===== config.mk =====
export PLATFORM = ihp-sg13g2
export DESIGN_NAME = flopoco_fmul
export DESIGN_NICKNAME = d
export VERILOG_FILES = /design/src/rtl/flopoco_fp_pkg.sv /design/src/rtl/fp_round_norm.sv /design/src/rtl/flopoco_fmul.sv
export SDC_FILE = /design/constraint.sdc
export NUM_CORES = 1
export LEC_CHECK = 0
export ABC_AREA = 1
export BUFFER_PORTS_ARGS = -buffer_cell sg13g2_buf_1
export CORE_MARGIN = 17
export CORE_UTILIZATION = 35
export DETAILED_ROUTE_END_ITERATION = 8
export PLACE_DENSITY = 0.62
export SLEW_MARGIN = 10
export SYNTH_ARGS = -nofsm -noshare
export SYNTH_HDL_FRONTEND = slang
export SYNTH_SLANG_ARGS = --single-unit

===== constraint.sdc =====
create_clock -name clk -period 3.95 [get_ports clk]
set_input_delay 0.395 -clock clk [delete_from_list [all_inputs] [get_ports clk]]
set_output_delay 0.395 -clock clk [all_outputs]
set_load 0.02 [all_outputs]

===== src/rtl/flopoco_fp_pkg.sv =====
// Shared constants and word layout for the FloPoCo (wE=4, wF=4) float format.
package flopoco_fp_pkg;
  localparam int WE   = 4;
  localparam int WF   = 4;
  localparam int BIAS = 7;

  localparam logic [1:0] EXN_ZERO = 2'b00;
  localparam logic [1:0] EXN_NORM = 2'b01;
  localparam logic [1:0] EXN_INF  = 2'b10;
  localparam logic [1:0] EXN_NAN  = 2'b11;

  typedef struct packed {
    logic [1:0]    exn;
    logic          sign;
    logic [WE-1:0] exp;
    logic [WF-1:0] frac;
  } fp_word_t;
endpackage


===== src/rtl/fp_round_norm.sv =====
// Normalizes the 5x5 significand product, rounds to nearest-even and range-checks
// the exponent, yielding the exn/exp/frac of a normal-path result.
module fp_round_norm
  import flopoco_fp_pkg::*;
(
  input  logic [2*WF+1:0]  p,
  input  logic signed [6:0] esum,
  output logic [1:0]       exn,
  output logic [WE-1:0]    exp,
  output logic [WF-1:0]    frac
);
  logic          norm, guard, sticky, up, carry;
  logic [WF-1:0] fr, fr_r;
  logic signed [6:0] e;

  always_comb begin
    norm   = p[9];
    fr     = norm ? p[8:5] : p[7:4];
    guard  = norm ? p[4] : p[3];
    sticky = norm ? |p[3:0] : |p[2:0];
    up     = guard & (sticky | fr[0]);
    // A carry out of the fraction wraps it to 0000, which is exactly 1.0 x 2.
    {carry, fr_r} = {1'b0, fr} + {4'b0, up};
    e = esum + 7'(norm) + 7'(carry);
    exn  = EXN_NORM;
    exp  = e[WE-1:0];
    frac = fr_r;
    if (e > 7'sd15) begin
      exn  = EXN_INF;
      exp  = '0;
      frac = '0;
    end else if (e < 7'sd0) begin
      exn  = EXN_ZERO;
      exp  = '0;
      frac = '0;
    end
  end
endmodule


===== src/rtl/flopoco_fmul.sv =====
// FloPoCo (wE=4, wF=4) multiplier, RNE, one registered output stage.
// Optional FMUL_CE_EN adds a clock-enable port ce on the output register.
module flopoco_fmul
  import flopoco_fp_pkg::*;
(
  input  logic        clk,
  input  logic        reset,
`ifdef FMUL_CE_EN
  input  logic        ce,
`endif
  input  logic [10:0] X,
  input  logic [10:0] Y,
  output logic [10:0] R
);
  fp_word_t x, y, r_d;
  logic [9:0] p;
  logic signed [6:0] esum;
  logic [1:0] n_exn;
  logic [WE-1:0] n_exp;
  logic [WF-1:0] n_frac;
  logic xz, yz, xi, yi, xn, yn, is_nan, is_inf, is_zero;

  assign x = X;
  assign y = Y;

  assign xz = (x.exn == EXN_ZERO);
  assign yz = (y.exn == EXN_ZERO);
  assign xi = (x.exn == EXN_INF);
  assign yi = (y.exn == EXN_INF);
  assign xn = (x.exn == EXN_NAN);
  assign yn = (y.exn == EXN_NAN);

  assign is_nan  = xn | yn | (xz & yi) | (xi & yz);
  assign is_inf  = xi | yi;
  assign is_zero = xz | yz;

  assign p    = {1'b1, x.frac} * {1'b1, y.frac};
  assign esum = $signed({3'b0, x.exp}) + $signed({3'b0, y.exp}) - 7'(BIAS);

  fp_round_norm u_rn (
    .p    (p),
    .esum (esum),
    .exn  (n_exn),
    .exp  (n_exp),
    .frac (n_frac)
  );

  always_comb begin
    r_d.sign = x.sign ^ y.sign;
    r_d.exn  = n_exn;
    r_d.exp  = n_exp;
    r_d.frac = n_frac;
    if (is_nan || is_inf || is_zero) begin
      r_d.exn  = is_nan ? EXN_NAN : (is_inf ? EXN_INF : EXN_ZERO);
      r_d.exp  = '0;
      r_d.frac = '0;
    end
  end

  always_ff @(posedge clk) begin
    if (!reset)
      R <= '0;
`ifdef FMUL_CE_EN
    else if (ce)
      R <= r_d;
`else
    else
      R <= r_d;
`endif
  end
endmodule


# After elaboration in Yosys (flattened, before gate mapping)
# Index checks and enable logic that the tools add are counted.
# classes
div	0
mux	8
eq_ne	4
addsub	5
n_bitwise	11
reduce_logical	7
mul	1
order_cmp	2
n_shift	0
# op_table
cell	n
$mul 5x5->10	1
$eq 2x2->1 const B	4
$mux 2	4
$reduce_or 4->1	2
$add 6x2->7	1
$add 7x1->7	1
$gt 7x5->1 const B	1
$lt 7x1->1 const B	1
$or 1x1->1	6
$sub 5x3->6 const B	1
$add 4x1->5	1
$add 4x4->5	1
$logic_not 2->1	2
$mux 4	1
$and 1x1->1	3
$mux 1	3
$reduce_or 3->1	1
$logic_or 1x1->1	2
$not 1->1	1
$xor 1x1->1	1
# word_totals
word_cells	40
ramBits	0
romBits	0
memories	0
output_inout_bits	11
latch_bits	0
input_bits	24
register_bits	11

# Depth between registers and ports, before layout
# Gate-level depths: netlist of run 1.
# logic_depth
ltp_word	11
depth_mapped	29

# Hierarchy
# From an unflattened synthesis of run 1, not the netlist that was laid out.
# unflattened
hier_cells	292
hier_area_um2	3088.1
# by_module_without_submodules
module	seq_area_each_um2	instances	cells_each	area_per_inst_um2
flopoco_fmul	538.9	1	230	2492.9
fp_round_norm	0.0	1	62	595.1

# Least setup slack after synthesis of run 1
# Ideal clock, no wire load.
# synth_path
path_type	input port to flip-flop
startpoint	input port X[2]
endpoint	register R[0]
slack_ps	1462
t_arrival_ps	2369
path_buffers	2
stages	23
cell_sequence	buf_8 > xor2_1 > xnor2_1 > xnor2_1 > nor2_1 > xnor2_1 > nand2_2 > inv_2 > nand3_1 > nor2_2 > nor2b_2 > nand2_2 > nand2_2 > nand2_2 > nand2_2 > nor2b_2 > nand3_1 > nand3_1 > nand3_1 > nand3_1 > nand3_1 > buf_8 > nor2b_2
# synth_via
elab_chain_cells	9
elab_cells_between_ends	14
cone_classes	add/sub (3); mul (1); order compare (2); mux (3); bitwise (2); reduce/logical (3)
# synth_lines
element	line_no	rtl
from (decl)	flopoco_fmul.sv:11	input logic [10:0] X,
$mul 5x5->10 *	flopoco_fmul.sv:37	assign p = {1'b1, x.frac} * {1'b1, y.frac};
$reduce_or 4->1 / $reduce_or 3->1 (equally long branches)	fp_round_norm.sv:20	sticky = norm ? |p[3:0] : |p[2:0];
$mux 1	fp_round_norm.sv:20	
$or 1x1->1	fp_round_norm.sv:21	up = guard & (sticky | fr[0]);
$and 1x1->1	fp_round_norm.sv:21	
$add 4x1->5	fp_round_norm.sv:23	{carry, fr_r} = {1'b0, fr} + {4'b0, up};
$add 7x1->7	fp_round_norm.sv:24	e = esum + 7'(norm) + 7'(carry);
$lt 7x1->1 / $gt 7x5->1 (equally long branches)	fp_round_norm.sv:32, fp_round_norm.sv:28	
$reduce_or 4->1 (no source line)	-	
to (signal assigned)	flopoco_fmul.sv:68	R <= r_d;
to (decl)	flopoco_fmul.sv:13	output logic [10:0] R
# Every way passes the cells marked *; elsewhere a longest branch is shown, timed or not.
# A chain may end at the register's enable or synchronous reset.

# Worst setup path in the final report of run 1
# layout_path
startpoint	input port X[2]
endpoint	register R[3]
# Same word-level chain as after synthesis.

==> flow_summary.ini, run 1 <==
[grt]
grt_overflow = 0
grt_max_degree = 9
grt_pass1_vias = 1660
grt_usage = 0.0443
grt_pass1_wl_um = 8470
antenna_found_initial = 0

[critical_path]
arrival_ns = 2.96
cp_max_fo = 8
cpPeakStageDelay_ns = 0.21
critPathKind = in -> reg
crit_path_end_kind = flop
cpMaxStageDelayCell = buf_1
start_kind = input port
crit_required_ns = 4.00

[routing]
drt-wirelength-per-cell_um = 15.5
drt-total-wl_um = 5070
num_vias = 1609
dr.first_iter.drc_count = 70
drc_errors = 0
vias_per_cell = 4.92
dr.pass1.iters = 4
antenna_left = 0

[floorplanning]
rows = 23
core_area_sq_um = 7970
dieHeight_um = 126
dieArea_sq_um = 16000
ios = 35
taps = 0
fp.dieW_um = 126
start_util = 0.375

[flow_run]
cap_viol_max_count = 0

[clock_network]
clockBufferDepth = 2
postCtsSetupRepairBufs = 0
cts_resized = 0
clk_pin_slew_ns = 0.04
cts_tree = done
clock-sinks = 11
h-tree-depth = 1
ctsHoldBuffers = 0
cts_made_buffers = 3
root_buffer = buf_4

[final_layout]
multi_input_area_sq_um = 2190
area.sequential_sq_um = 539
top_register = R
syn2layout_area_growth_pct = 11.0
largest_reg_flops = 11
reg_top3 = R (11)
finalNetCount = 352
layout-drive-gt1-share = 0.141
antenna-diode-count = 0
fillCellCount = 561

[yosys]
yosysTopAreaCell = nand2_1
yosys.area.top_type_share = 0.197
synth_area_leaders = nand2_1 (20%), dfrbpq_1 (18%), nand3_1 (9.7%)
synth_cell_types = 26
synth_area_sq_um = 2990
avgSynthCellArea_sq_um = 10.7
synthCells = 280
synth_warnings = 1
ys_seq_area_frac = 0.180
synth-seq-cells = 11

[status]
status = finished, final reports clean

[timing]
slew-limit-headroom = 0.887
period_share = 0.736
layout_setup_ws_ns = 1.04
hold_violations = 0
rsz0062_at_grt = no
tns_ns = 0
setup_viol = 0
fmax_ghz = 0.344
slew_viol_final = 0
drv_fanout = 0
tightest_slew_ns = 0.284
min_period_ns = 2.91

[power]
p_total_mw = 0.440
p_per_area_nw_per_um2 = 133
irDropWorstVdd_mv = 2.64
p_leak_nw = 294

[placed_design]
place.gp.congestion = 0.542
portBuffers = 34
place_worst_setup_slack_ns = 0.832
dp_hpwl_um = 4490

[min_path]
hp-class = in -> reg
-- cell usage in the layout (no fill, tap or decap), drive strengths merged --
cell,Yosys,final
nor2b,15,15
a21oi,14,14
dfrbpq,11,11
nand4,1,1
buf,2,38
xor2,11,11
nand2,103,103
o21ai,6,6
and2,2,2
tiehi,1,11
inv,36,37
nor3,2,2
nand3b,1,1
a22oi,1,1
xnor2,18,18
nand2b,4,4
nor2,17,17
nor4,2,2
a21o,1,1
nand3,32,32
-- path summary, 6_finish.rpt --
kind | slack, ns | startpoint | cells after the start | to
worst max-delay path | 1.04 | X[2] | 27 | R[3]
worst min-delay path | 0.41 | reset | 3 | R[10]
-- final cells by class --
cell class                      count  share of cell area
Clock buffer                        3              0.0131
Clock inverter                      1             0.00164
Inverter                           36              0.0613
Multi-Input combinational cell    230               0.661
Sequential cell                    11               0.163
Tie cell                           11              0.0241
Timing Repair Buffer               35              0.0766
-- cells by family (layout without fill, tap and decap cells) --
kind of cell | count (synthesis) | in the layout | synth area share
xor+xnor | 29 | 29 | 0.141
buf+inv | 38 | 75 | 0.0838
simple gates | 179 | 179 | 0.520
other cells | 1 | 11 | 0.00243
flops | 11 | 11 | 0.180
compound gates | 22 | 22 | 0.0723
-- per-layer routing --
metal   routed length [um]  track usage  part of all wire
Metal3                2000       0.0637              0.39
Metal2                3030        0.120              0.60
Metal4                  44            0            0.0087
Metal5                   0            0                 0
-- worst max-delay path, delay by kind of cell --
kind / cells / cell delay (ns)
buffers and inverters: 5 / 0.54
AO/OA/AOI/OAI: 1 / 0.14
AND/OR/NAND/NOR: 21 / 1.84
-- Yosys cell counts --
library cell / n
tiehi: 1
inv_1: 32
nand3b_1: 1
nand2b_1: 4
o21ai_1: 6
xnor2_1: 18
and2_1: 2
nand2_2: 22
nor2_1: 13
nor2b_1: 5
a21o_1: 1
nand2_1: 81
a22oi_1: 1
nor3_1: 1
nand4_1: 1
inv_2: 4
nand3_1: 32
nor2b_2: 10
buf_8: 2
nor3_2: 1
nor4_1: 2
xor2_1: 11
a21oi_2: 2
dfrbpq_1: 11
a21oi_1: 12
nor2_2: 4
-- power by group --
group	total (mW)	internal [mW]	switching [mW]
Combinational	0.234	0.110	0.123
Sequential	0.155	0.155	0.000472
Clock	0.0512	0.0286	0.0223
-- stage by stage --
stage | util | hold WS [ns] | cell area, sq um | cells
final | 0.416 | 0.411 | 3310 | 327
after CTS | 0.416 | 0.406 | 3310 | 327
after global routing | 0.416 | 0.426 | 3310 | 327
after global placement | 0.410 | 0.575 | 3270 | 323
after detailed placement | 0.410 | 0.583 | 3270 | 323
after floorplan | - | 0.498 | 3060 | 290
Note: power is estimated with default switching activity, not from simulation.
==> inputs of run 2 (changes only) <==
Settings changed: PLACE_DENSITY 0.62 to 0.64.
Clock period 3.95 ns to 2.5 ns, I/O delays scaled along.
==> flow_summary.ini, run 2 (synthesis gave the netlist of run 1 again) <==
[critical_path]
crit_path_frequent_cell = nand3_1
start_kind = input port
crit_buf_inv = 3
path_cells = buf_16, nand3_1, nand3_1, buf_1, nand2_2, nand2_2, a21oi_2, xnor2_1, xor2_1, nand3_1, nor2_2, nor2b_2, nand2_2, nand2_2, nand2_2, nand2_2, nor2b_2, nand3_1, nand3_1, nand3_1, nand3_1, nand3_1, buf_8, nor2b_2
critPathKind = in -> reg
cpMaxStageDelayCell = nand3_1
crit_path_end_kind = flop
critPathLaunch = X[2]
arrival_ns = 2.43
crit_required_ns = 2.55
crit_family = simple AND/OR/NAND/NOR gates
cpPeakStageDelay_ns = 0.17
cp_max_fo = 8

[final_layout]
syn2layout_area_growth_pct = 40.5
finish.utilization = 0.527
layout_common_cells = buf_1 (92), nand2_1 (60), nand2_2 (43), nand3_1 (32), inv_1 (28)
finalNetCount = 425
stdcell_count = 400
top_register = R
antenna-diode-count = 0
largest_reg_flops = 11
multi_input_area_sq_um = 2310
stdcell_area_sq_um = 4200
layout-drive-gt1-share = 0.243
area.sequential_sq_um = 539
reg_top3 = R (11)
fillCellCount = 531
final_common_cell = buf_1

[timing]
rsz0062_at_grt = yes
hold_violations = 0
tightest_slew_ns = 0.171
setup_viol = 0
tns_ns = 0
slew-limit-headroom = 0.932
min_period_ns = 2.38
slew_viol_final = 0
drv_fanout = 0
period_share = 0.954
fmax_ghz = 0.420

[clock_network]
cts_made_buffers = 3
h-tree-depth = 1
ctsHoldBuffers = 0
clockBufferDepth = 2
cts_tree = done
root_buffer = buf_4
clk_pin_slew_ns = 0.04
clock-sinks = 11

[placed_design]
dp_cells = 382
portBuffers = 34
place.gp.congestion = 0.524
dp_hpwl_um = 4880
place_area_sq_um = 3710

[routing]
drt-wirelength-per-cell_um = 15.0
num_vias = 1916
dr.pass1.iters = 4
drt-total-wl_um = 6000
antenna_left = 0
drc_errors = 0
dr.first_iter.drc_count = 101
vias_per_cell = 4.79

[status]
status = finished, final reports clean

[power]
irDropWorstVdd_mv = 1.83
p_per_area_nw_per_um2 = 192
p_leak_nw = 251

[grt]
grt_pass1_wl_um = 8740
grt_pass1_vias = 1738
grt_overflow = 0
grt_max_degree = 9
grt_usage = 0.0450
antenna_found_initial = 0

[min_path]
hp-class = in -> reg
min_from = Y[8]
hold_path_depth = 3
min_to = R[8]

[floorplanning]
rows = 23
taps = 0
start_util = 0.375
dieHeight_um = 126
core_area_sq_um = 7970
fp.dieW_um = 126
dieArea_sq_um = 16000
ios = 35

[flow_run]
cap_viol_max_count = 0
[run 2: routing by layer]
layer,wire (um),global-route usage,share of wire,vias up
Metal2,3690,0.125,0.61,779
Metal5,0,0,0,-
Metal3,2160,0.0624,0.36,25
Metal4,157,0,0.026,0
Metal1,-,-,-,1112
[run 2: report_power, final]
group          switching [mW]  total [mW]  internal (mW)
combinational           0.232       0.482          0.250
sequential           0.000572       0.245          0.244
clock                  0.0334      0.0788         0.0452
[run 2: area by class of cell]
cell class / count / share of cell area
clock buffers: 3 / 0.0104
clock inverters: 1 / 0.00130
flip-flops and latches: 11 / 0.128
tie cells: 11 / 0.0190
repair buffers: 108 / 0.240
inverters: 36 / 0.0506
multi-input cells: 230 / 0.550
[run 2: timing repair]
| action | in CTS | in global routing |
|---|---|---|
| endpoints found under the setup margin | 0 | 10 |
| setup buffers | 0 | 14 |
| resized for setup | 0 | 64 |
[run 2: worst max path at each step]
stage | depth (start not counted) | slack (ns) | to
4_1_cts | 26 | 0.02 | R[1]
2_1_floorplan | 23 | 0.16 | R[0]
3_5_place_dp | 26 | -0.15 | R[1]
5_1_grt | 24 | -0.11 | R[1]
6_report | 24 | 0.12 | R[1]
3_3_place_gp | 26 | -0.05 | R[2]
[run 2: tightest hold or removal path, delay by kind of cell]
family | cells | cell delay, ns
and+or+nand+nor | 2 | 0.09
buffers and inverters | 1 | 0.06
[run 2: through the flow]
stage          setup WS [ns]  hold WS [ns]  total power, mW
6_report               0.116         0.266            0.806
5_1_grt               -0.106         0.274            0.868
4_1_cts               0.0195         0.267            0.749
3_5_place_dp          -0.153         0.443            0.670
3_3_place_gp         -0.0468         0.430            0.665
2_1_floorplan          0.157         0.353            0.558
==> inputs of run 3 (changes only) <==
Settings changed: SETUP_SLACK_MARGIN set to 0.15.
==> flow_summary.ini, run 3 (synthesis gave the netlist of run 1 again) <==
[status]
status = finished, final reports clean

[clock_network]
ctsHoldBuffers = 0
cts_made_buffers = 3
clk_pin_slew_ns = 0.04
root_buffer = buf_4
cts_tree = done
clock-sinks = 11
h-tree-depth = 1
clockBufferDepth = 2

[grt]
antenna_found_initial = 0
grt_pass1_wl_um = 9680
grt_pass1_vias = 1841
grt_overflow = 0
metal2_usage = 0.144
use_metal4 = 0
grt_use_metal3 = 0.0660
busiest_layer = Metal2
grt_max_degree = 9
grt_usage = 0.0501

[timing]
tns_ns = 0
layout_setup_ws_ns = 0.0549
hold_slack_ns = 0.264
period_share = 0.978
tightest_slew_ns = 0.248
min_period_ns = 2.45
setup_viol = 0
slew_viol_final = 0
rsz0062_at_grt = yes
fmax_ghz = 0.409
drv_fanout = 0
slew-limit-headroom = 0.901
hold_violations = 0

[final_layout]
top_register = R
multi_input_area_sq_um = 2290
antenna-diode-count = 0
layout_common_cells = buf_1 (100), nand2_1 (62), nand2_2 (41), nand3_1 (32), inv_1 (27)
area.sequential_sq_um = 539
largest_reg_flops = 11
finish.utilization = 0.526
fillCellCount = 527
finalNetCount = 433
stdcell_count = 408
stdcell_area_sq_um = 4190
layout-drive-gt1-share = 0.233
final_common_cell = buf_1
syn2layout_area_growth_pct = 40.3
reg_top3 = R (11)

[routing]
antenna_left = 0
drt-wirelength-per-cell_um = 14.8
drc_errors = 0
drt-total-wl_um = 6040
dr.pass1.iters = 4
num_vias = 1945
vias_per_cell = 4.77
dr.first_iter.drc_count = 104

[placed_design]
dp_cells = 382
portBuffers = 34
place.gp.congestion = 0.524
place_area_sq_um = 3710
dp_hpwl_um = 4880
place_worst_setup_slack_ns = -0.153

[flow_run]
cap_viol_max_count = 0

[critical_path]
cp_max_fo = 8
arrival_ns = 2.50
cpMaxStageDelayCell = nand3_1
cpPeakStageDelay_ns = 0.14
start_kind = input port
crit_path_end_kind = flop
critPathKind = in -> reg
crit_path_frequent_cell = nand3_1
crit_required_ns = 2.55

[floorplanning]
ios = 35
dieArea_sq_um = 16000
fp.dieW_um = 126
dieHeight_um = 126
taps = 0
start_util = 0.375
core_area_sq_um = 7970
rows = 23

[min_path]
hold_path_depth = 3
hp-class = in -> reg

[power]
p_leak_nw = 251
irDropWorstVdd_mv = 1.99
p_per_area_nw_per_um2 = 197
p_total_mw = 0.824
==> run 3: changes by cell type in the layout (fill, tap and decap cells not counted), moves of 2 or more <==
cell / change
nand2_2: -2
buf_8: -2
buf_1: +8
buf_4: +2
nand2_1: +2
==> run 3: worst max-delay path: cells and delay by family <==
family	cells	cell delay, ns
AOI/OAI and AO/OA	1	0.10
xor gates and xnor gates	1	0.10
buffers and inverters	7	0.57
and+or+nand+nor	18	1.46
==> run 3: power breakdown <==
group	internal, mW	switching (mW)
Combinational	0.260	0.241
Clock	0.0452	0.0335
Sequential	0.244	0.000571
Total	0.549	0.275
==> run 3: timing repair <==
| item | in CTS | in global routing |
|---|---|---|
| pin swaps | 26 | 25 |
| setup endpoints to repair | 10 | 10 |
| setup buffers | 19 | 3 |
| resized for setup | 45 | 13 |
| cloned | 0 | 0 |
==> run 3: final cells by class <==
| type | count | area share |
|---|---|---|
| tie | 11 | 0.0191 |
| multi-input combinational | 230 | 0.547 |
| clock buffer | 3 | 0.0104 |
| timing repair buffer | 116 | 0.241 |
| sequential | 11 | 0.129 |
| clock inverter | 1 | 0.00130 |
| inverter | 36 | 0.0520 |
==> run 3: final timing paths <==
kind                  from   end
worst max-delay path  X[1]  R[1]
worst min-delay path  Y[8]  R[8]
==> run 3: routing by layer <==
layer / vias up / share of wire / wire [um]
Metal5: - / 0 / 0
Metal4: 0 / 0.021 / 124
Metal3: 33 / 0.36 / 2150
Metal2: 784 / 0.62 / 3770
Metal1: 1128 / - / -
